This run uses the IHP SG13G2 PDK with a modified .lib file. The gates' delay, capacitance and power values were changed, so the results differ from those of the original IHP SG13G2. The other PDK files (.lef, .gds, wire RC) are unchanged.

--- config.mk ---
export PLATFORM = ihp-sg13g2
export DESIGN_NAME = dvp_axis_bridge
export DESIGN_NICKNAME = d
export VERILOG_FILES = /design/src/rtl/dvp_axis_pkg.sv /design/src/rtl/sync_fifo.sv /design/src/rtl/dvp_axis_bridge.sv
export SDC_FILE = /design/constraint.sdc
export NUM_CORES = 1
export LEC_CHECK = 0
export BUFFER_PORTS_ARGS = -buffer_cell sg13g2_buf_2
export CAP_MARGIN = 20
export CORE_MARGIN = 30
export CORE_UTILIZATION = 55
export DETAILED_ROUTE_END_ITERATION = 12
export HOLD_SLACK_MARGIN = 0.08
export LIB_FILES = /design/modified/sg13g2_stdcell_typ_1p20V_25C.lib
export PLACE_DENSITY = 0.73
export SKIP_LAST_GASP = 1
export SYNTH_ARGS = -nofsm -noshare
export SYNTH_HDL_FRONTEND = slang
export SYNTH_HIERARCHICAL = 1
export SYNTH_SLANG_ARGS = --single-unit
--- constraint.sdc ---
create_clock -name clk -period 3.1 [get_ports clk]
set_input_delay 0.155 -clock clk [delete_from_list [all_inputs] [get_ports clk]]
set_output_delay 0.155 -clock clk [all_outputs]
set_load 0.005 [all_outputs]
--- src/rtl/dvp_axis_pkg.sv ---
// rtl/dvp_axis_pkg.sv - shared types for the DVP to AXI4-Stream video bridge
package dvp_axis_pkg;

    typedef enum logic [1:0] {
        ST_IDLE   = 2'd0,
        ST_SYNC   = 2'd1,
        ST_ACTIVE = 2'd2,
        ST_DROP   = 2'd3
    } state_e;

    // Framing tag carried next to each pixel; the pixel field is added where PIXEL_W is known
    typedef struct packed {
        logic sof;
        logic eol;
    } beat_tag_t;

    function automatic int cnt_w(input int n);
        return (n > 1) ? $clog2(n) : 1;
    endfunction

endpackage

--- src/rtl/sync_fifo.sv ---
// rtl/sync_fifo.sv - single-clock first-word-fall-through FIFO with occupancy count
module sync_fifo #(
    parameter int WIDTH = 8,
    parameter int DEPTH = 16
) (
    input  logic                         clk,
    input  logic                         rst_n,
    input  logic                         wr_valid,
    input  logic [WIDTH-1:0]             wr_data,
    output logic                         rd_valid,
    output logic [WIDTH-1:0]             rd_data,
    input  logic                         rd_ready,
    output logic [$clog2(DEPTH+1)-1:0]   count
);

    localparam int AW = (DEPTH > 1) ? $clog2(DEPTH) : 1;
    localparam int CW = $clog2(DEPTH + 1);

    logic [WIDTH-1:0] mem_q [DEPTH];
    logic [AW-1:0]    wr_ptr_q, wr_ptr_d;
    logic [AW-1:0]    rd_ptr_q, rd_ptr_d;
    logic [CW-1:0]    count_q, count_d;
    logic             push, pop;

    // A write into a full FIFO is still taken when the head leaves in the same cycle
    always_comb begin
        pop      = rd_ready && (count_q != '0);
        push     = wr_valid && ((count_q != CW'(DEPTH)) || pop);
        wr_ptr_d = push ? wr_ptr_q + AW'(1) : wr_ptr_q;
        rd_ptr_d = pop  ? rd_ptr_q + AW'(1) : rd_ptr_q;
        count_d  = count_q + CW'(push) - CW'(pop);
    end

    always_ff @(posedge clk or negedge rst_n) begin
        if (!rst_n) begin
            wr_ptr_q <= '0;
            rd_ptr_q <= '0;
            count_q  <= '0;
        end else begin
            wr_ptr_q <= wr_ptr_d;
            rd_ptr_q <= rd_ptr_d;
            count_q  <= count_d;
        end
    end

    always_ff @(posedge clk) begin
        if (push) begin
            mem_q[wr_ptr_q] <= wr_data;
        end
    end

    assign rd_valid = (count_q != '0);
    assign rd_data  = mem_q[rd_ptr_q];
    assign count    = count_q;

endmodule

--- src/rtl/dvp_axis_bridge.sv ---
// rtl/dvp_axis_bridge.sv - byte-serial camera stream to AXI4-Stream video with SOF/EOL framing
module dvp_axis_bridge
    import dvp_axis_pkg::*;
#(
    parameter  int DATA_W     = 8,
    parameter  int BPP        = 2,
    parameter  int H_ACTIVE   = 640,
    parameter  int V_ACTIVE   = 480,
    parameter  int FIFO_DEPTH = 16,
    localparam int PIXEL_W    = DATA_W * BPP
) (
    input  logic               clk,
    input  logic               aresetn,
    input  logic               in_valid,
    input  logic               in_vsync,
    input  logic               in_href,
    input  logic [DATA_W-1:0]  in_data,
    input  logic               enable,
    input  logic               clear_err,
    output logic [PIXEL_W-1:0] m_axis_tdata,
    output logic               m_axis_tvalid,
    input  logic               m_axis_tready,
    output logic               m_axis_tuser,
    output logic               m_axis_tlast,
    output logic               frame_done,
    output logic               overflow,
    output logic               size_err
);

    localparam int PC_W = $clog2(H_ACTIVE + 1);
    localparam int LC_W = $clog2(V_ACTIVE + 1);
    localparam int BC_W = cnt_w(BPP);
    localparam int FC_W = $clog2(FIFO_DEPTH + 1);

    typedef struct packed {
        logic [PIXEL_W-1:0] pixel;
        beat_tag_t          tag;
    } entry_t;

    localparam int ENTRY_W = $bits(entry_t);

    state_e             state_q, state_d;
    logic               vs_q, vs_d, hr_q, hr_d;
    logic [PC_W-1:0]    pixel_cnt_q, pixel_cnt_d;
    logic [LC_W-1:0]    line_cnt_q, line_cnt_d;
    logic [BC_W-1:0]    byte_cnt_q, byte_cnt_d;
    logic [PIXEL_W-1:0] shift_q, shift_d;
    logic               sof_pend_q, sof_pend_d;
    logic               frame_done_q, frame_done_d;
    logic               overflow_q, overflow_d;
    logic               size_err_q, size_err_d;

    logic               vs_rise, vs_fall, hr_fall;
    logic               push, accept, size_set, ovf_set;
    entry_t             push_entry, rd_entry;
    logic [ENTRY_W-1:0] fifo_rd_data;
    logic               fifo_rd_valid;
    logic [FC_W-1:0]    fifo_count;

    assign vs_rise = in_vsync && !vs_q;
    assign vs_fall = !in_vsync && vs_q;
    assign hr_fall = !in_href && hr_q;
    assign accept  = (fifo_count != FC_W'(FIFO_DEPTH)) || (m_axis_tready && fifo_rd_valid);

    always_comb begin
        state_d      = state_q;
        vs_d         = vs_q;
        hr_d         = hr_q;
        pixel_cnt_d  = pixel_cnt_q;
        line_cnt_d   = line_cnt_q;
        byte_cnt_d   = byte_cnt_q;
        shift_d      = shift_q;
        sof_pend_d   = sof_pend_q;
        frame_done_d = 1'b0;
        push         = 1'b0;
        push_entry   = '0;
        size_set     = 1'b0;
        ovf_set      = 1'b0;

        if (in_valid) begin
            vs_d = in_vsync;
            hr_d = in_href;
            case (state_q)
                ST_IDLE: begin
                    if (vs_rise) state_d = ST_SYNC;
                end
                ST_SYNC: begin
                    if (vs_fall) begin
                        state_d     = enable ? ST_ACTIVE : ST_IDLE;
                        pixel_cnt_d = '0;
                        line_cnt_d  = '0;
                        byte_cnt_d  = '0;
                        sof_pend_d  = 1'b1;
                    end
                end
                ST_ACTIVE: begin
                    if (vs_rise) begin
                        state_d      = ST_SYNC;
                        frame_done_d = 1'b1;
                        size_set     = (line_cnt_q != LC_W'(V_ACTIVE));
                        pixel_cnt_d  = '0;
                        line_cnt_d   = '0;
                        byte_cnt_d   = '0;
                    end else if (in_href) begin
                        shift_d = (shift_q << DATA_W) | PIXEL_W'(in_data);
                        if (byte_cnt_q == BC_W'(BPP - 1)) begin
                            byte_cnt_d = '0;
                            // Pixels past the nominal line width are dropped, not wrapped
                            if (pixel_cnt_q < PC_W'(H_ACTIVE)) begin
                                push_entry.pixel   = shift_d;
                                push_entry.tag.sof = sof_pend_q;
                                push_entry.tag.eol = (pixel_cnt_q == PC_W'(H_ACTIVE - 1));
                                pixel_cnt_d        = pixel_cnt_q + PC_W'(1);
                                if (accept) begin
                                    push       = 1'b1;
                                    sof_pend_d = 1'b0;
                                end else begin
                                    ovf_set = 1'b1;
                                    state_d = ST_DROP;
                                end
                            end else begin
                                size_set = 1'b1;
                            end
                        end else begin
                            byte_cnt_d = byte_cnt_q + BC_W'(1);
                        end
                    end else if (hr_fall) begin
                        size_set    = (pixel_cnt_q != PC_W'(H_ACTIVE)) || (byte_cnt_q != '0);
                        pixel_cnt_d = '0;
                        byte_cnt_d  = '0;
                        if (line_cnt_q != LC_W'(V_ACTIVE)) begin
                            line_cnt_d = line_cnt_q + LC_W'(1);
                        end
                    end
                end
                ST_DROP: begin
                    if (vs_rise) state_d = ST_SYNC;
                end
                default: state_d = ST_IDLE;
            endcase
        end

        overflow_d = ovf_set  ? 1'b1 : (clear_err ? 1'b0 : overflow_q);
        size_err_d = size_set ? 1'b1 : (clear_err ? 1'b0 : size_err_q);
    end

    always_ff @(posedge clk or negedge aresetn) begin
        if (!aresetn) begin
            state_q      <= ST_IDLE;
            vs_q         <= 1'b0;
            hr_q         <= 1'b0;
            pixel_cnt_q  <= '0;
            line_cnt_q   <= '0;
            byte_cnt_q   <= '0;
            shift_q      <= '0;
            sof_pend_q   <= 1'b0;
            frame_done_q <= 1'b0;
            overflow_q   <= 1'b0;
            size_err_q   <= 1'b0;
        end else begin
            state_q      <= state_d;
            vs_q         <= vs_d;
            hr_q         <= hr_d;
            pixel_cnt_q  <= pixel_cnt_d;
            line_cnt_q   <= line_cnt_d;
            byte_cnt_q   <= byte_cnt_d;
            shift_q      <= shift_d;
            sof_pend_q   <= sof_pend_d;
            frame_done_q <= frame_done_d;
            overflow_q   <= overflow_d;
            size_err_q   <= size_err_d;
        end
    end

    sync_fifo #(
        .WIDTH (ENTRY_W),
        .DEPTH (FIFO_DEPTH)
    ) u_fifo (
        .clk      (clk),
        .rst_n    (aresetn),
        .wr_valid (push),
        .wr_data  (push_entry),
        .rd_valid (fifo_rd_valid),
        .rd_data  (fifo_rd_data),
        .rd_ready (m_axis_tready),
        .count    (fifo_count)
    );

    // Outputs read as zero while the buffer is empty so stale memory never shows
    assign rd_entry      = entry_t'(fifo_rd_data);
    assign m_axis_tvalid = fifo_rd_valid;
    assign m_axis_tdata  = fifo_rd_valid ? rd_entry.pixel   : '0;
    assign m_axis_tuser  = fifo_rd_valid ? rd_entry.tag.sof : 1'b0;
    assign m_axis_tlast  = fifo_rd_valid ? rd_entry.tag.eol : 1'b0;
    assign frame_done    = frame_done_q;
    assign overflow      = overflow_q;
    assign size_err      = size_err_q;

endmodule

--- ihp-sg13g2_excerpts/config.mk ---
# Some lines of ihp-sg13g2/config.mk
# The design's config.mk overrides what is set with ?=.
export DONT_USE_CELLS += \
sg13g2_lgcp_1 \
sg13g2_sighold \
sg13g2_slgcp_1 \
sg13g2_dfrbp_2
export IO_PLACER_V ?= Metal2
export IO_PLACER_H ?= Metal3
export CORE_MARGIN ?= 17.5
export PLACE_DENSITY ?= 0.65
export MIN_ROUTING_LAYER    ?= Metal2
export MAX_ROUTING_LAYER    ?= Metal5
--- ihp-sg13g2_excerpts/tech.lef ---
# Some lines of ihp-sg13g2/lef/sg13g2_tech.lef
LAYER Metal2
  TYPE ROUTING ;
  DIRECTION VERTICAL ;
  PITCH 0.48 ;
  WIDTH 0.20 ;
END Metal2
LAYER Metal3
  TYPE ROUTING ;
  DIRECTION HORIZONTAL ;
  PITCH 0.42 ;
  WIDTH 0.20 ;
END Metal3
LAYER Metal4
  TYPE ROUTING ;
  DIRECTION VERTICAL ;
  PITCH 0.48 ;
  WIDTH 0.20 ;
END Metal4
LAYER Metal5
  TYPE ROUTING ;
  DIRECTION HORIZONTAL ;
  PITCH 0.42 ;
  WIDTH 0.20 ;
END Metal5
# Some lines of ihp-sg13g2/lef/sg13g2_stdcell.lef
SITE CoreSite
  CLASS CORE ;
  SIZE 0.48 BY 3.78 ;
END CoreSite
--- ihp-sg13g2_excerpts/setRC.tcl ---
# Some lines of ihp-sg13g2/setRC.tcl
# Resistance in kohm and capacitance in pF, per um of wire. Final timing uses extracted values instead.
set_layer_rc -layer Metal2 -resistance 2.53519E-03 -capacitance 1.69121E-04
set_layer_rc -layer Metal3 -resistance 1.54329E-03 -capacitance 1.82832E-04
set_layer_rc -layer Metal4 -resistance 6.31424E-04 -capacitance 1.66454E-04
set_layer_rc -layer Metal5 -resistance 6.84051E-04 -capacitance 8.57431E-05
set_wire_rc -signal -resistance 2.07259E-03 -capacitance 1.73072E-04
set_wire_rc -clock -resistance 2.48603E-03 -capacitance 1.44812E-04
--- ihp-sg13g2_excerpts/modified/cells.lib ---
/* modified .lib: these are not the original PDK's values */
/* An excerpt, not the whole library; the values are the modified ones that the flow read. It holds,
   for a selection of cell families, the type with the most instances after synthesis of run 1. It
   also covers part of the worst setup path after synthesis of run 1. Delay tables are given for
   some arcs of that path, cut to the rows and columns near its slews and loads. Of an arc's
   conditions, only those that set its delay on the path are kept. The other tables are samples, cut
   to their first index points. Other cells, attributes and tables are omitted. */
/* /design/modified/sg13g2_stdcell_typ_1p20V_25C.lib (modified) */
library (sg13g2_stdcell_typ_1p20V_25C) {
  delay_model : table_lookup;
  capacitive_load_unit (1,pf);
  leakage_power_unit : "1pW";
  time_unit : "1ns";
  voltage_unit : "1V";
  nom_voltage : 1.2;
  power_lut_template (POWER_7x7ds1) {
    variable_1 : input_transition_time;
    variable_2 : total_output_net_capacitance;
  }
  lu_table_template (TIMING_DELAY_7x7ds1) {
    variable_1 : input_net_transition;
    variable_2 : total_output_net_capacitance;
  }
  power_lut_template (passive_POWER_7x1ds1) {
    variable_1 : input_transition_time;
  }
  cell (sg13g2_a221oi_1) {
    area : 14.5152;
    cell_leakage_power : 195.741;
    pin (Y) {
      direction : "output";
      function : "!((A1*A2)+(B1*B2)+C1)";
      timing () {
        related_pin : "A1";
        timing_sense : negative_unate;
        timing_type : combinational;
        cell_rise (TIMING_DELAY_7x7ds1) {
          index_1 ("0.0186, 0.0966");
          index_2 ("0.001, 0.0234");
          values ( \
            "0.164457, 0.473319", \
            "0.208111, 0.520212" \
          );
        }
      }
    }
    pin (A1) {
      direction : "input";
      capacitance : 0.00353019;
    }
    pin (A2) {
      direction : "input";
      capacitance : 0.00357294;
    }
    pin (B1) {
      direction : "input";
      capacitance : 0.00348019;
    }
    pin (B2) {
      direction : "input";
      capacitance : 0.0035945;
    }
    pin (C1) {
      direction : "input";
      capacitance : 0.00339852;
    }
  }
  cell (sg13g2_and2_1) {
    area : 9.072;
    cell_leakage_power : 309.623;
    pin (X) {
      direction : "output";
      function : "(A*B)";
    }
    pin (A) {
      direction : "input";
      capacitance : 0.00254256;
    }
    pin (B) {
      direction : "input";
      capacitance : 0.00253612;
    }
  }
  cell (sg13g2_and3_1) {
    area : 12.7008;
    pin (X) {
      direction : "output";
      function : "(A*B*C)";
      timing () {
        related_pin : "B";
        timing_sense : positive_unate;
        timing_type : combinational;
        cell_rise (TIMING_DELAY_7x7ds1) {
          index_1 ("0.0966, 0.174");
          index_2 ("0.001, 0.0234");
          values ( \
            "0.118101, 0.187432", \
            "0.138826, 0.209672" \
          );
        }
      }
    }
    pin (A) {
      direction : "input";
      capacitance : 0.00253572;
    }
    pin (B) {
      direction : "input";
      capacitance : 0.00251441;
    }
    pin (C) {
      direction : "input";
      capacitance : 0.00252248;
    }
  }
  cell (sg13g2_buf_1) {
    area : 7.2576;
    cell_leakage_power : 143.412;
    pin (X) {
      direction : "output";
      function : "A";
    }
    pin (A) {
      direction : "input";
      capacitance : 0.00276134;
    }
  }
  cell (sg13g2_buf_2) {
    area : 9.072;
    pin (X) {
      direction : "output";
      function : "A";
      timing () {
        related_pin : "A";
        timing_sense : positive_unate;
        timing_type : combinational;
        cell_rise (TIMING_DELAY_7x7ds1) {
          index_1 ("0.0186, 0.0966, 0.174");
          index_2 ("0.001, 0.0468, 0.078");
          values ( \
            "0.0852238, 0.191827, 0.25835", \
            "0.142133, 0.250379, 0.316829", \
            "0.178954, 0.289452, 0.356004" \
          );
        }
      }
    }
    pin (A) {
      direction : "input";
      capacitance : 0.0031955;
    }
  }
  cell (sg13g2_dfrbpq_1) {
    area : 48.9888;
    cell_leakage_power : 913.824;
    pin (Q) {
      direction : "output";
      function : "IQ";
      timing () {
        related_pin : "CLK";
        timing_sense : non_unate;
        timing_type : rising_edge;
        cell_fall (TIMING_DELAY_7x7ds1) {
          index_1 ("0.0186, 0.0966");
          index_2 ("0.0234, 0.039");
          values ( \
            "0.309495, 0.360722", \
            "0.365342, 0.416772" \
          );
        }
      }
    }
    pin (CLK) {
      direction : "input";
      capacitance : 0.00337901;
      internal_power () {
        rise_power (passive_POWER_7x1ds1) {
          index_1 ("0.0186, 0.0966, 0.174");
          values ( \
            "0.00894791, 0.00863501, 0.00865639" \
          );
        }
      }
    }
    pin (D) {
      direction : "input";
      capacitance : 0.00173194;
    }
    pin (RESET_B) {
      direction : "input";
      capacitance : 0.00620573;
    }
    ff (IQ,IQN) {
      clear : "RESET_B'";
      clocked_on : "CLK";
      next_state : "D";
    }
  }
  cell (sg13g2_inv_1) {
    area : 5.4432;
    cell_leakage_power : 141.757;
    pin (Y) {
      direction : "output";
      function : "!(A)";
      timing () {
        related_pin : "A";
        timing_sense : negative_unate;
        timing_type : combinational;
        cell_rise (TIMING_DELAY_7x7ds1) {
          index_1 ("0.0186, 0.0966, 0.174");
          index_2 ("0.001, 0.0234, 0.039");
          values ( \
            "0.0331092, 0.136684, 0.206301", \
            "0.0641318, 0.20508, 0.277471", \
            "0.0796295, 0.259258, 0.340092" \
          );
        }
      }
    }
    pin (A) {
      direction : "input";
      capacitance : 0.00381371;
    }
  }
  cell (sg13g2_mux2_1) {
    area : 18.144;
    cell_leakage_power : 554.263;
    pin (X) {
      direction : "output";
      function : "(!S*A0)+(S*A1)";
      timing () {
        related_pin : "S";
        timing_sense : negative_unate;
        timing_type : combinational;
        when : "(A0 * !A1)";
        cell_fall (TIMING_DELAY_7x7ds1) {
          index_1 ("0.0966, 0.174");
          index_2 ("0.001, 0.0234");
          values ( \
            "0.251108, 0.347476", \
            "0.282168, 0.378363" \
          );
        }
      }
      internal_power () {
        related_pin : "S";
        rise_power (POWER_7x7ds1) {
          index_1 ("0.0186, 0.0966, 0.174");
          index_2 ("0.001, 0.0234");
          values ( \
            "0.00971214, 0.0101194", \
            "0.00961441, 0.010001", \
            "0.00958103, 0.00989186" \
          );
        }
      }
    }
    pin (A0) {
      direction : "input";
      capacitance : 0.0030308;
    }
    pin (A1) {
      direction : "input";
      capacitance : 0.00314422;
    }
    pin (S) {
      direction : "input";
      capacitance : 0.00550484;
    }
  }
  cell (sg13g2_nand2b_1) {
    area : 9.072;
    cell_leakage_power : 154.342;
    pin (Y) {
      direction : "output";
      function : "!(!A_N*B)";
      timing () {
        related_pin : "B";
        timing_sense : negative_unate;
        timing_type : combinational;
        cell_fall (TIMING_DELAY_7x7ds1) {
          index_1 ("0.0186, 0.0966");
          index_2 ("0.001, 0.0234");
          values ( \
            "0.0442908, 0.155032", \
            "0.0715678, 0.19652" \
          );
        }
      }
    }
    pin (A_N) {
      direction : "input";
      capacitance : 0.00336327;
    }
    pin (B) {
      direction : "input";
      capacitance : 0.00453806;
    }
  }
  cell (sg13g2_nor2_1) {
    area : 7.2576;
    cell_leakage_power : 139.311;
    pin (Y) {
      direction : "output";
      function : "!(A+B)";
    }
    pin (A) {
      direction : "input";
      capacitance : 0.00346638;
    }
    pin (B) {
      direction : "input";
      capacitance : 0.00332773;
    }
  }
  cell (sg13g2_nor2b_1) {
    area : 9.072;
    pin (Y) {
      direction : "output";
      function : "!(A+!B_N)";
      timing () {
        related_pin : "A";
        timing_sense : negative_unate;
        timing_type : combinational;
        cell_rise (TIMING_DELAY_7x7ds1) {
          index_1 ("0.0186, 0.0966, 0.174");
          index_2 ("0.001, 0.0234");
          values ( \
            "0.0307301, 0.146237", \
            "0.0506811, 0.176923", \
            "0.0614362, 0.206018" \
          );
        }
      }
    }
    pin (A) {
      direction : "input";
      capacitance : 0.00333277;
    }
    pin (B_N) {
      direction : "input";
      capacitance : 0.00258316;
    }
  }
  cell (sg13g2_o21ai_1) {
    area : 9.072;
    cell_leakage_power : 200.091;
    pin (Y) {
      direction : "output";
      function : "!((A1+A2)*B1)";
      timing () {
        related_pin : "A2";
        timing_sense : negative_unate;
        timing_type : combinational;
        cell_rise (TIMING_DELAY_7x7ds1) {
          index_1 ("0.0966, 0.174");
          index_2 ("0.001, 0.0234, 0.039");
          values ( \
            "0.105477, 0.30239, 0.431659", \
            "0.13025, 0.344154, 0.473948" \
          );
        }
      }
      internal_power () {
        related_pin : "B1";
        rise_power (POWER_7x7ds1) {
          index_1 ("0.0186, 0.0966, 0.174");
          index_2 ("0.001, 0.0234, 0.039");
          values ( \
            "0.00157079, 0.00204713, 0.00204006", \
            "0.00142854, 0.00182821, 0.00186435", \
            "0.00156606, 0.00169404, 0.00182051" \
          );
        }
      }
    }
    pin (A1) {
      direction : "input";
      capacitance : 0.00333783;
    }
    pin (A2) {
      direction : "input";
      capacitance : 0.00330719;
    }
    pin (B1) {
      direction : "input";
      capacitance : 0.00317753;
    }
  }
  cell (sg13g2_or3_1) {
    area : 12.7008;
    cell_leakage_power : 158.5;
    pin (X) {
      direction : "output";
      function : "(A+B+C)";
      timing () {
        related_pin : "A";
        timing_sense : positive_unate;
        timing_type : combinational;
        cell_rise (TIMING_DELAY_7x7ds1) {
          index_1 ("0.0186, 0.0966");
          index_2 ("0.001, 0.0234");
          values ( \
            "0.101999, 0.208871", \
            "0.166598, 0.274094" \
          );
        }
      }
    }
    pin (A) {
      direction : "input";
      capacitance : 0.00254235;
    }
    pin (B) {
      direction : "input";
      capacitance : 0.00247708;
    }
    pin (C) {
      direction : "input";
      capacitance : 0.00235502;
    }
  }
  cell (sg13g2_tiehi) {
    area : 7.2576;
    cell_leakage_power : 81.2925;
    pin (L_HI) {
      direction : "output";
      function : "1";
    }
  }
  cell (sg13g2_xnor2_1) {
    area : 14.5152;
    cell_leakage_power : 292.15;
    pin (Y) {
      direction : "output";
      function : "!(A^B)";
      timing () {
        related_pin : "A";
        timing_sense : non_unate;
        timing_type : combinational;
        cell_rise (TIMING_DELAY_7x7ds1) {
          index_1 ("0.0186, 0.0966");
          index_2 ("0.001, 0.0234, 0.039");
          values ( \
            "0.0854019, 0.292672, 0.433865", \
            "0.128642, 0.343175, 0.48494" \
          );
        }
      }
    }
    pin (A) {
      direction : "input";
      capacitance : 0.00775807;
    }
    pin (B) {
      direction : "input";
      capacitance : 0.00702187;
    }
  }
}
# results with the modified .lib
# After elaboration in Yosys (flattened, before gate mapping)
# Memory sizes are Yosys's and may differ from the RTL's.
# Index checks and enable logic that the tools add are counted.
[totals]
elab_cells = 144
n_memories = 1
rom_bits = 0
register_bits = 49
ram_bits = 288
latch_bits = 0
[mem_list]
columns = ["memory", "words", "word_bits", "read_ports", "rd_clocked_by_memory_dff", "write_ports", "line", "text"]
rows = [
  ["u_fifo.mem_q", 16, 18, 1, 0, 1, "sync_fifo.sv:19", "logic [WIDTH-1:0] mem_q [DEPTH];"],
]
[classes]
muxes = 73
n_reduce_logical = 22
n_eq_ne = 24
order_cmp = 1
mul = 0
bitwise_logic = 2
shift = 0
add_sub_neg = 7
div = 0
[ops]
columns = ["cell", "count"]
rows = [
  ["2-to-1 mux 18 bit", 6],
  ["2-to-1 mux 10 bit", 6],
  ["2-to-1 mux 9 bit", 5],
  ["2-to-1 mux 1 bit", 42],
  ["!= test 3 bit (second input constant)", 7],
  ["case mux 10 bit (2 select lines)", 1],
  ["case mux 9 bit (2 select lines)", 1],
  ["2-to-1 mux 16 bit", 1],
  ["2-to-1 mux 2 bit", 8],
  ["OR 16 x 8 -> 16 bit", 1],
  ["!= test 4 bit (second input constant)", 3],
  ["AND reduction 6 bit", 2],
  ["adder 10 x 1 -> 10 bit (second input constant)", 1],
  ["== test 10 bit (second input constant)", 1],
  ["less-than comparator 10 bit (second input constant)", 1],
  ["!= test 10 bit (second input constant)", 1],
  ["!= test 2 bit (second input constant)", 5],
  ["adder 9 x 1 -> 9 bit (second input constant)", 1],
  ["!= test 9 bit (second input constant)", 1],
  ["adder 4 x 1 -> 4 bit (second input constant)", 2],
  ["AND reduction 4 bit", 2],
  ["AND reduction 8 bit", 1],
  ["AND reduction 7 bit", 1],
  ["case mux 2 bit (3 select lines)", 1],
  ["other kinds (16)", 28],
]

# Logic depth before layout (Yosys ltp)
# Gate-level depths: netlist of run 1.
[depth]
ltp_word = 13
mapped_depth = 14

# Cells and area by module
# The synthesis of run 1 kept the hierarchy.
[modules_own_cells]
columns = ["mod", "cells_per_inst", "n_inst", "area_each_um2"]
rows = [
  ["sync_fifo", 1007, 1, 26052.6],
  ["dvp_axis_bridge", 258, 1, 3810.2],
]

# Worst setup path after synthesis of run 1
# Ideal clock, no wire load.
[synth_timing]
path_type = "reg2reg"
startpoint = "register pixel_cnt_q[7]"
endpoint = "memory u_fifo/mem_q[4][7] (netlist name)"
arrival_time_ns = 2.565
path_stages_with_launch = 13
slack_ns = 0.343
t_required_ns = 2.908
path_buffers = 4
cell_sequence = "dfrbpq_1 o21ai_1 nand2_1 nor3_1 buf_1 and2_1 buf_2 nand2b_1 nor2b_1 and3_1 buf_4 buf_4 mux2_1"
[synth_between]
elab_chain_len = 10
[synth_rtl]
columns = ["element", "line", "text"]
rows = [
  ["start: declaration", "dvp_axis_bridge.sv:44", "logic [PC_W-1:0] pixel_cnt_q, pixel_cnt_d;"],
  ["start signal: assignment", "dvp_axis_bridge.sv:164", "pixel_cnt_q <= pixel_cnt_d;"],
  ["less-than comparator 10 bit", "dvp_axis_bridge.sv:109", "if (pixel_cnt_q < PC_W'(H_ACTIVE)) begin"],
  ["2-to-1 mux 1 bit", "dvp_axis_bridge.sv:109", ""],
  ["2-to-1 mux 1 bit", "dvp_axis_bridge.sv:106", "if (byte_cnt_q == BC_W'(BPP - 1)) begin"],
  ["2-to-1 mux 1 bit", "dvp_axis_bridge.sv:104", "end else if (in_href) begin"],
  ["2-to-1 mux 1 bit", "dvp_axis_bridge.sv:97", "if (vs_rise) begin"],
  ["2-to-1 mux 1 bit", "dvp_axis_bridge.sv:83", "case (state_q)"],
  ["2-to-1 mux 1 bit", "dvp_axis_bridge.sv:80", "if (in_valid) begin"],
  ["net push", "dvp_axis_bridge.sv:54", "logic push, accept, size_set, ovf_set;"],
  ["logical AND 1 bit", "sync_fifo.sv:28", "push = wr_valid && ((count_q != CW'(DEPTH)) || pop);"],
  ["2-to-1 mux 1 bit", "sync_fifo.sv:47", "if (push) begin"],
  ["2-to-1 mux 1 bit (not written as such)", "sync_fifo.sv:48", "mem_q[wr_ptr_q] <= wr_data;"],
  ["end: declaration", "sync_fifo.sv:19", ""],
]
# The timed path passes the listed nets, and every way through them passes these cells.

# Final worst setup path of run 1
[layout_timing]
startpoint = "register u_fifo.rd_ptr_q[0]"
endpoint = "output port m_axis_tdata[15]"
[layout_between]
elab_chain_len = 2
[layout_rtl]
columns = ["element", "line", "text"]
rows = [
  ["start: declaration", "sync_fifo.sv:21", "logic [AW-1:0] rd_ptr_q, rd_ptr_d;"],
  ["start signal: assignment", "sync_fifo.sv:41", "rd_ptr_q <= rd_ptr_d;"],
  ["memory (16 x 18 bit)", "-", ""],
  ["net fifo_rd_data[17]", "dvp_axis_bridge.sv:56", "logic [ENTRY_W-1:0] fifo_rd_data;"],
  ["2-to-1 mux 16 bit", "dvp_axis_bridge.sv:192", "assign m_axis_tdata = fifo_rd_valid ? rd_entry.pixel : '0;"],
  ["end: declaration", "dvp_axis_bridge.sv:20", "output logic [PIXEL_W-1:0] m_axis_tdata,"],
]
# The timed path passes the listed nets, and every way through them passes these cells.

# Use of the excerpt's cells after synthesis of run 1
[synth_cells_by_type]
columns = ["cell", "count", "total_area_um2"]
rows = [
  ["dfrbpq_1", 337, 16509.2],
  ["mux2_1", 295, 5352.5],
  ["o21ai_1", 86, 780.2],
  ["nor2_1", 51, 370.1],
  ["nand2b_1", 50, 453.6],
  ["buf_1", 46, 333.8],
  ["and2_1", 36, 326.6],
  ["buf_2", 26, 235.9],
  ["inv_1", 23, 125.2],
  ["a221oi_1", 22, 319.3],
  ["xnor2_1", 13, 188.7],
  ["nor2b_1", 11, 99.8],
  ["and3_1", 6, 76.2],
  ["or3_1", 3, 38.1],
  ["tiehi", 1, 7.3],
  ["types not in the excerpt (20)", 259, 4646.2],
  ["all cells", 1265, 29862.8],
]

# Slew, load and delay along the worst setup path after synthesis of run 1
# Ideal clock, no wire load.
[synth_path_start]
path_type = "reg2reg"
launch_clk_at_ns = 0.0000
[synth_path_arcs]
columns = ["cell", "arc", "edges", "input_transition_ns", "fanout", "load_cap_pF", "arc_delay_ns"]
rows = [
  ["dfrbpq_1", "CLK to Q", "rise to fall", 0.0000, 7, 0.0285, 0.3128],
  ["o21ai_1", "A2 to Y", "fall to rise", 0.1388, 3, 0.0140, 0.2382],
  ["nand2_1", "B to Y", "rise to fall", 0.2188, 10, 0.0344, 0.3051],
  ["nor3_1", "C to Y", "fall to rise", 0.2654, 2, 0.0060, 0.1426],
  ["buf_1", "A to X", "rise to rise", 0.1296, 10, 0.0258, 0.2512],
  ["and2_1", "A to X", "rise to rise", 0.1735, 1, 0.0032, 0.1152],
  ["buf_2", "A to X", "rise to rise", 0.0300, 7, 0.0256, 0.1509],
  ["nand2b_1", "B to Y", "rise to fall", 0.0960, 2, 0.0065, 0.1020],
  ["nor2b_1", "A to Y", "fall to rise", 0.0686, 4, 0.0157, 0.1240],
  ["and3_1", "B to X", "rise to rise", 0.1311, 1, 0.0047, 0.1389],
  ["buf_4", "A to X", "rise to rise", 0.0368, 9, 0.0492, 0.1825],
  ["buf_4", "A to X", "rise to rise", 0.0992, 10, 0.0556, 0.2414],
  ["mux2_1", "S to X", "rise to fall", 0.1105, 1, 0.0017, 0.2599],
]
[synth_path_end]
arrival_time_ns = 2.5648
t_required_ns = 2.9082
slack_ns = 0.3434

# results with the modified .lib
==> results.txt, run 1 <==
Vias per cell: 6.114
WP data required: 2.94 ns
Pwr Total: 0.01148 W
Netlist Area Pre-Place: 29,860 um^2
Initial antenna violation count: 0
Comb power frac: 22.4%
Initial Utilization: 55.75%
Clock share of power: 33.7%
WL per Instance: 31.55 um
First-pass GRT wire length: 81,360 um
Post-detail-place hpwl: 39,570 um
Relative slew slack: 76.76%
Smallest hold slack: 0.4585 ns
IO Port Bufs: 37
# Taps: 0
Post-synthesis compound-gate area fraction: 5.041%
DRT iter0 DRCs: 460
GRT Util Overall: 8.107%
Row count: 61
Sequential area share after synthesis: 55.28%
Sequential Power Share: 43.9%
Internal power: 0.008610 W
WL final: 53,540 um
Final min period: 2.916 ns
H-tree depth: 3
Inst Count DP: 1,622
Final hold vios: 0
Cells after Synth: 1,265
# IOs: 38
Worst-Skew Late Latency: 0.58 ns
Final cell count without fillers: 1,697
Final setup fails: 0
Simple-gate share of the synthesized area: 7.917%
Critical path capture point type: output port
Area Overhead vs Synth: 16.09%
Avg Cell Area, Syn: 23.61 um^2
Ratio of cells with drive above 1 in the final layout: 9.546%
Number of CTS-inserted buffers: 52
Status: finished clean
Number of global-route vias before repair: 11,277
Pins over their fanout limit: 0
Core ar.: 53,570 um^2
Main combinational cell family by area after synthesis: multiplexers
Clk sinks: 337
Clk slew on worst S/H paths: 0.05 ns
Max Root-Sink Buffers: 3
Root Driver: buf_8
Count of pins over their slew limit: 0
Inserted Diodes: 0
Pin count of the biggest net entering global routing: 9
DIE AREA: 85,860 um^2
Sw Ratio: 25.00%
Die Y-Extent: 293.0 um
Post-synthesis xor/xnor area fraction: 0.9235%
RSZ-0062 raised after global routing: yes
VDD IR max: 4.341 mV
Final routed DRC violation total: 0
Multiplexer share of the synthesized area: 25.03%
Critical path launch point type: flop
Arrival time at the worst endpoint: 2.76 ns
# fillers: 2,481
GP Congestion: 0.4850
Final TNS setup: 0 ns
#FFs+latches synth: 337
Count of cell types in the netlist: 35
Global route total overflow: 0
Fin nets: 1,708
Slew @ Worst Pin: 0.5827 ns
Max Fclk: 0.3429 GHz
Ys Warns: 4
Die X: 293.0 um
Fin crit share: 94.07%
Worst Path Max Fanout: 8
First drt pass iteration count: 4
P_leak: 2107 nW
Max-cap violation count: 0
CTS tree: done
P_sw: 0.002871 W
Power density cells: 331.2 nW/um^2
Worst Hold Class: input pin to flop
Clock Skew: 0.01454 ns
DRT antenna net count: 0
CP Class: flop to output port
Vias after detailed routing: 10,375
## layout by cell type, fill, tap and decap left out, types with 3 or more instances in the layout
master | synthesis | routed
buf_1 | 46 | 103
buf_8 | 19 | 11
mux2_2 | 9 | 9
or2_1 | 3 | 3
nand3_1 | 11 | 11
nor2_2 | 3 | 5
a21oi_1 | 22 | 22
nand3b_1 | 3 | 3
dlygate4sd3_1 | 0 | 16
nor3_2 | 3 | 4
nand2_1 | 48 | 48
buf_2 | 26 | 69
nor2b_1 | 11 | 11
o21ai_1 | 86 | 86
nand2b_1 | 50 | 50
and3_1 | 6 | 6
inv_1 | 23 | 23
nor3_1 | 13 | 12
and2_1 | 36 | 36
a221oi_1 | 22 | 22
buf_4 | 17 | 11
mux2_1 | 295 | 295
a22oi_1 | 12 | 12
tiehi | 1 | 288
or3_1 | 3 | 3
nor4_1 | 8 | 8
nor2_1 | 51 | 49
buf_16 | 7 | 49
xor2_1 | 6 | 6
dfrbpq_1 | 337 | 335
mux4_1 | 51 | 51
xnor2_1 | 13 | 13
and4_1 | 4 | 4
a21o_1 | 6 | 6
nand4_1 | 13 | 13
## layer usage
layer | part of all wire, % | track usage [%] | routed length (um)
Metal2 | 52 | 19.04 | 27660
Metal3 | 47 | 13.83 | 24900
Metal4 | 1.8 | 0.05477 | 951
Metal5 | 0.045 | 0 | 24
## stage by stage
| step | util (%) | setup WS (ns) | instance area (um^2) |
|---|---|---|---|
| floorplan | - | 0.3434 | 31950 |
| global placement | 59.57 | 0.2030 | 31910 |
| detailed placement | 59.57 | 0.1871 | 31910 |
| CTS | 64.62 | -0.007047 | 34610 |
| global route | 64.72 | -0.03369 | 34670 |
| finish | 64.72 | 0.1839 | 34670 |
## sequential cells by signal, summed over array words and instances (netlist names)
| name | count |
|---|---|
| u_fifo/rd_ptr_q | 4 |
| size_err | 1 |
| line_cnt_q | 9 |
| frame_done | 1 |
| overflow | 1 |
| u_fifo/wr_ptr_q | 4 |
| pixel_cnt_q | 10 |
| byte_cnt_q | 1 |
| vs_q | 1 |
| u_fifo/count | 5 |
| hr_q | 1 |
| state_q | 2 |
| sof_pend_q | 1 |
| u_fifo/mem_q | 288 |
| shift_q | 8 |
## synthesized netlist by cell type
cell type,count,share of area [%]
a21oi_1,22,0.67
and4_1,4,0.19
nand3_1,11,0.33
a21o_1,6,0.26
mux2_2,9,0.60
nand2_1,48,1.2
nor3_2,3,0.16
dfrbpq_1,337,55
buf_4,17,0.83
nor2b_1,11,0.33
mux4_1,51,6.5
buf_16,7,1.1
inv_1,23,0.42
o21ai_1,86,2.6
inv_8,1,0.061
tiehi,1,0.024
a22oi_1,12,0.44
buf_2,26,0.79
xnor2_1,13,0.63
nor3_1,13,0.39
nand2b_1,50,1.5
buf_8,19,1.5
or2_1,3,0.091
or3_1,3,0.13
nand3b_1,3,0.13
mux2_1,295,18
xor2_1,6,0.29
nor2_1,51,1.2
nand4_1,13,0.47
nor2_2,3,0.11
a221oi_1,22,1.1
buf_1,46,1.1
and3_1,6,0.26
and2_1,36,1.1
nor4_1,8,0.29
## timing repair
item,in CTS,in global routing
gates resized for setup,2,15
hold buffers,16,0
pin swaps,0,2
endpoints found under the hold margin,27,0
setup endpoints to repair,8,39
setup buffers,0,0
cloned,0,0
## path summary, 6_finish.rpt
| path | from | to | slack, ns | cells past startpoint |
|---|---|---|---|---|
| worst max register to register | state_q[1] | u_fifo/mem_q[3][5] | 0.21 | 8 |
| min in group asynchronous | aresetn | size_err | 0.51 | 2 |
| worst max-delay path | u_fifo/rd_ptr_q[0] | m_axis_tdata[15] | 0.18 | 9 |
| worst min-delay path | in_data[5] | shift_q[5] | 0.46 | 4 |
| max in group asynchronous | aresetn | u_fifo/count[2] | 1.60 | 4 |
| worst min register to register | shift_q[6] | shift_q[6] | 0.46 | 2 |
## power groups by stage
| stage | clock network, W | logic [W] | registers [W] |
|---|---|---|---|
| finish | 0.00387 | 0.00257 | 0.00504 |
| global route | 0.00404 | 0.00276 | 0.00506 |
| CTS | 0.00389 | 0.00255 | 0.00504 |
| detailed placement | 0 | 0.00253 | 0.00511 |
| global placement | 0 | 0.00251 | 0.00510 |
| floorplan | 0 | 0.00197 | 0.00503 |
## cell families (layout without fill, tap and decap cells)
logic type | count (synthesis) | count (layout)
buffers and inverters | 139 | 284
other | 1 | 288
flip-flops | 337 | 337
AND/OR/NAND/NOR | 266 | 266
AO/OA/AOI/OAI | 148 | 148
multiplexers | 355 | 355
XOR/XNOR | 19 | 19
## area by class of cell
type                    count  area (um^2)  share of cell area (%)
clock inverters             1        5.443                 0.01570
inverters                  24        148.8                  0.4291
flip-flops and latches    337        16510                   47.63
tie cells                 288         2090                   6.029
multi-input cells         788        11640                   33.56
repair buffers            201         1842                   5.312
clock buffers              58         2435                   7.023
## worst max-delay path: stages (launching register included)
cell      delay [ns]
dfrbpq_1        0.39
buf_8           0.23
buf_1           0.25
buf_4           0.34
mux4_1          0.38
nor2b_1         0.07
a21oi_1         0.17
o21ai_1         0.11
and2_1          0.11
buf_2           0.12
(Power assumes the default switching activity.)
==> inputs of run 2 (changes only) <==
BUFFER_PORTS_ARGS = not set   (was -buffer_cell sg13g2_buf_2)
CTS_CLUSTER_DIAMETER = 60   (was not set)
DONT_BUFFER_PORTS = 1   (was not set)
GPL_ROUTABILITY_DRIVEN = 0   (was not set)
PLACE_DENSITY = 0.72   (was 0.73)
# results with the modified .lib
==> run 2 against run 1 <==
Effect of this change:
- via count is 1.2% lower
- combinational power is 5% lower
- first-iteration DRC count is 8.7% lower
- final cell count is 1.4% lower
- sequential cell count stayed put
- sequential power hardly changed
- utilization is 0.50 points lower
- clock-buffer cell count is 1 lower
- worst hold slack worse by 0.30 ns
- fmax is 1.7% lower
- wire length is 2.0% lower
- critical endpoint is now u_fifo/mem_q[8][10]
- largest cell class unchanged
==> results.txt, run 2 (synthesis gave the netlist of run 1 again) <==
Status: finished clean
Commonest non-fill, non-tap cell in the layout: dfrbpq_1
Power density cells: 329.9 nW/um^2
Fin nets: 1,677
Clk slew on worst S/H paths: 0.04 ns
First drt pass iteration count: 5
DRT iter0 DRCs: 420
Cell Area, Placed: 31,500 um^2
Worst Path Max Fanout: 8
R2R depth: 9
Vias after detailed routing: 10,254
Area Overhead vs Synth: 15.20%
Final setup margin: 0.1337 ns
WP data required: 3.49 ns
Global route total overflow: 0
# IOs: 38
Post-route design area: 34,400 um^2
P_leak: 2136 nW
Post-detail-place hpwl: 38,030 um
Top flop regs: u_fifo/mem_q: 288 flops, pixel_cnt_q: 10 flops, line_cnt_q: 9 flops
R2R setup slack: 0.30 ns
Hold Startpoint: in_href
VDD IR max: 8.254 mV
Final cell count without fillers: 1,674
Most frequent cells in the layout: dfrbpq_1 (336), mux2_1 (295), tiehi (288)
WL per Instance: 31.33 um
Root Driver: buf_8
DRT antenna net count: 0
Worst Hold Class: input pin to flop
Final setup fails: 0
DIE AREA: 85,860 um^2
Pin count of the biggest net entering global routing: 50
First-pass GRT wire length: 79,390 um
Relative slew slack: 75.17%
Worst Hold Endpoint: state_q[0]
Inserted Diodes: 0
Arrival time at the worst endpoint: 3.36 ns
Post-Place Worst Slack: 0.1205 ns
Final core utilization: 64.22%
Max reg flops: 288
Worst-Skew Late Latency: 0.58 ns
Count of pins over their slew limit: 0
Row count: 61
Hold path depth: 5
Die X: 293.0 um
Ratio of cells with drive above 1 in the final layout: 7.467%
R2r startpoint: pixel_cnt_q[7]
Most flops, register: u_fifo/mem_q
Clock Skew: 0.01246 ns
Fin crit share: 95.69%
Die Y-Extent: 293.0 um
Number of CTS-inserted buffers: 54
IO Port Bufs: 0
Max Root-Sink Buffers: 3
Vias per cell: 6.125
GRT Util Overall: 7.906%
WL final: 52,440 um
# Taps: 0
H-tree depth: 3
Critical path capture point type: flop
WL Metal3: 24,390 um
Pins over their fanout limit: 0
Clk sinks: 337
Final min period: 2.966 ns
Initial Utilization: 55.75%
Critical path launch point type: input pin
Number of global-route vias before repair: 11,071
Max-cap violation count: 0
RSZ-0062 raised after global routing: yes
Metal4 WL: 1083 um
Max Fclk: 0.3371 GHz
Inst Count DP: 1,576
Slew @ Worst Pin: 0.6226 ns
Smallest hold slack: 0.1611 ns
Final hold vios: 0
Initial antenna violation count: 0
Core ar.: 53,570 um^2
CP Class: input pin to flop
Wl on Metal2: 26,920 um
Final routed DRC violation total: 0
CTS tree: done
Worst R2R End: u_fifo/mem_q[8][10]
run 2: cell type report:
cell class	instances	area (um^2)
Timing Repair Buffer	168	1548
Clock inverter	12	85.28
Clock buffer	57	2390
Fill cell	2447	19170
Multi-Input combinational cell	788	11640
Sequential cell	337	16510
Tie cell	288	2090
Inverter	24	143.3
run 2: worst max-delay path by stage:
stage	start	to	slack, ns
3_5_place_dp	pixel_cnt_q[7]	u_fifo/mem_q[3][1]	0.12
2_1_floorplan	pixel_cnt_q[7]	u_fifo/mem_q[4][7]	0.34
5_1_grt	in_valid	u_fifo/mem_q[8][9]	-0.04
4_1_cts	u_fifo/rd_ptr_q[0]	m_axis_tdata[12]	0.0009
3_3_place_gp	pixel_cnt_q[7]	u_fifo/mem_q[3][0]	0.19
6_report	in_valid	u_fifo/mem_q[8][10]	0.13
run 2: layer usage:
metal	part of all wire, %	vias to the layer above	track usage (%)
Metal1	-	5363	-
Metal2	51	4740	18.49
Metal3	47	147	13.52
Metal4	2.1	4	0.07967
Metal5	0.086	-	0
run 2: what timing repair did:
| item | 4_1_cts | 5_1_grt |
|---|---|---|
| pin swaps | 0 | 3 |
| endpoints found under the hold margin | 122 | 0 |
| endpoints found under the setup margin | 7 | 205 |
| gates resized for setup | 3 | 11 |
| setup buffers | 0 | 1 |
| hold buffers | 18 | 0 |
| gates cloned | 0 | 0 |
run 2: per-stage QoR:
| stage | power [W] | setup TNS, ns |
|---|---|---|
| final | 0.01135 | 0 |
| after global routing | 0.01174 | -0.3298 |
| after floorplan | 0.006998 | 0 |
| after CTS | 0.01139 | 0 |
| after detailed placement | 0.007525 | 0 |
| after global placement | 0.007501 | 0 |
run 2: report_power, final:
part | internal, W | total, W | switching (W)
Sequential | 0.00490 | 0.00503 | 0.000127
Clock | 0.00237 | 0.00387 | 0.00150
Combinational | 0.00122 | 0.00245 | 0.00124
Total | 0.00849 | 0.0114 | 0.00286
run 2: worst max-delay path, stage by stage:
cell,delay (ns)
dlygate4sd3_1,0.53
buf_1,0.28
buf_2,0.32
nand2_1,0.20
nor3_1,0.20
and2_1,0.21
nand2b_1,0.14
nor2b_1,0.20
nand2_1,0.45
buf_2,0.40
mux2_1,0.26
==> inputs of run 3 (changes only) <==
RECOVER_POWER = 25   (was not set)
# results with the modified .lib
==> run 3 against run 2 <==
Effect of this change:
- clock-buffer cell count did not move
- cell area barely moved
- wire length barely moved
- critical path type unchanged
- register-to-register slack got worse by 0.02 ns
- non-clock buffer count did not move
- critical path depth did not move
- critical endpoint unchanged
- largest power group unchanged
- first-iteration DRC count rose by 1.9%
- power barely moved
- worst hold slack barely moved
- worst setup slack got worse by 0.025 ns
==> results.txt, run 3 (synthesis gave the netlist of run 1 again) <==
Pin count of the biggest net entering global routing: 50
Post-detail-place hpwl: 38,030 um
Global route total overflow: 0
Final hold vios: 0
Relative slew slack: 75.75%
Worst-Skew Late Latency: 0.58 ns
Critical path launch point type: input pin
Worst Path Max Fanout: 8
WP data required: 3.49 ns
Pins over their fanout limit: 0
CP Class: input pin to flop
R2R setup slack: 0.28 ns
GRT Util Overall: 7.906%
Number of CTS-inserted buffers: 54
Core ar.: 53,570 um^2
Max reg flops: 288
First-pass GRT wire length: 79,390 um
WL final: 52,450 um
Vias per cell: 6.118
Clk slew on worst S/H paths: 0.04 ns
First drt pass iteration count: 4
Most flops, register: u_fifo/mem_q
Final TNS setup: 0 ns
Clk sinks: 337
Number of global-route vias before repair: 11,071
Post-Place Worst Slack: 0.1205 ns
Top flop regs: u_fifo/mem_q: 288 flops, pixel_cnt_q: 10 flops, line_cnt_q: 9 flops
WL per Instance: 31.33 um
H-tree depth: 3
Ratio of cells with drive above 1 in the final layout: 7.407%
P_leak: 2137 nW
Clock Skew: 0.01358 ns
RSZ-0062 raised after global routing: yes
Slew @ Worst Pin: 0.6081 ns
Fin nets: 1,677
Final min period: 2.991 ns
Worst Hold Class: input pin to flop
Commonest non-fill, non-tap cell in the layout: dfrbpq_1
IO Port Bufs: 0
# IOs: 38
Smallest hold slack: 0.1608 ns
Final setup fails: 0
Fin crit share: 96.48%
Critical path capture point type: flop
CTS tree: done
Arrival time at the worst endpoint: 3.38 ns
Initial antenna violation count: 0
DIE AREA: 85,860 um^2
Count of pins over their slew limit: 0
# Taps: 0
Die Y-Extent: 293.0 um
DRT iter0 DRCs: 428
Final routed DRC violation total: 0
VDD IR max: 8.264 mV
Most frequent cells in the layout: dfrbpq_1 (336), mux2_1 (295), tiehi (288)
Final core utilization: 64.21%
DRT antenna net count: 0
Pwr Total: 0.01135 W
Inserted Diodes: 0
Power density cells: 330.0 nW/um^2
Area Overhead vs Synth: 15.18%
Max Root-Sink Buffers: 3
Max Fclk: 0.3343 GHz
Final setup margin: 0.1091 ns
Root Driver: buf_8
Die X: 293.0 um
Row count: 61
Status: finished clean
Max-cap violation count: 0
Initial Utilization: 55.75%
Vias after detailed routing: 10,242
==> run 3: final cells by class <==
cell class                 instances  area (um^2)
sequential                       337        16510
clock inverter                    12        85.28
timing repair buffer             168         1548
inverter                          24        143.3
clock buffer                      57         2390
tie                              288         2090
fill                            2446        19170
multi-input combinational        788        11630
==> run 3: through the flow <==
| stage | instances | cell area [um^2] |
|---|---|---|
| CTS | 1663 | 34280 |
| global placement | 1576 | 31500 |
| finish | 1674 | 34400 |
| global route | 1674 | 34400 |
| detailed placement | 1576 | 31500 |
| floorplan | 1552 | 31950 |
==> run 3: final timing paths <==
kind,start,to,cells after the start
setup / recovery,in_valid,u_fifo/mem_q[8][10],11
hold / removal,in_href,state_q[0],5
setup reg to reg,pixel_cnt_q[7],u_fifo/mem_q[8][10],9
hold reg to reg,shift_q[5],shift_q[5],2
max in group asynchronous,aresetn,line_cnt_q[1],4
min in group asynchronous,aresetn,pixel_cnt_q[9],2
==> run 3: timing repair <==
item / in CTS / in global routing
pin swaps: 0 / 3
hold buffers: 18 / 0
endpoints found under the setup margin: 7 / 205
resized for setup: 3 / 11
setup buffers: 0 / 1
endpoints found under the hold margin: 122 / 0
==> run 3: critical path, stage by stage <==
cell and delay (ns):
dlygate4sd3_1 0.53, buf_1 0.28, buf_2 0.32, nand2_1 0.20
nor3_1 0.20, and2_1 0.21, nand2b_1 0.14, nor2b_1 0.20
nand2_1 0.46, buf_2 0.41, mux2_1 0.26
==> run 3: per-layer routing <==
| metal | routed length [um] | vias to the layer above | global-route usage (%) |
|---|---|---|---|
| Metal4 | 904 | 2 | 0.07967 |
| Metal5 | 5 | - | 0 |
| Metal1 | - | 5362 | - |
| Metal3 | 24420 | 126 | 13.52 |
| Metal2 | 27120 | 4752 | 18.49 |
==> run 3: where the power goes <==
group,internal (W),switching [W]
sequential,0.00490,0.000128
clock,0.00237,0.00150
combinational,0.00122,0.00124
total,0.00849,0.00286
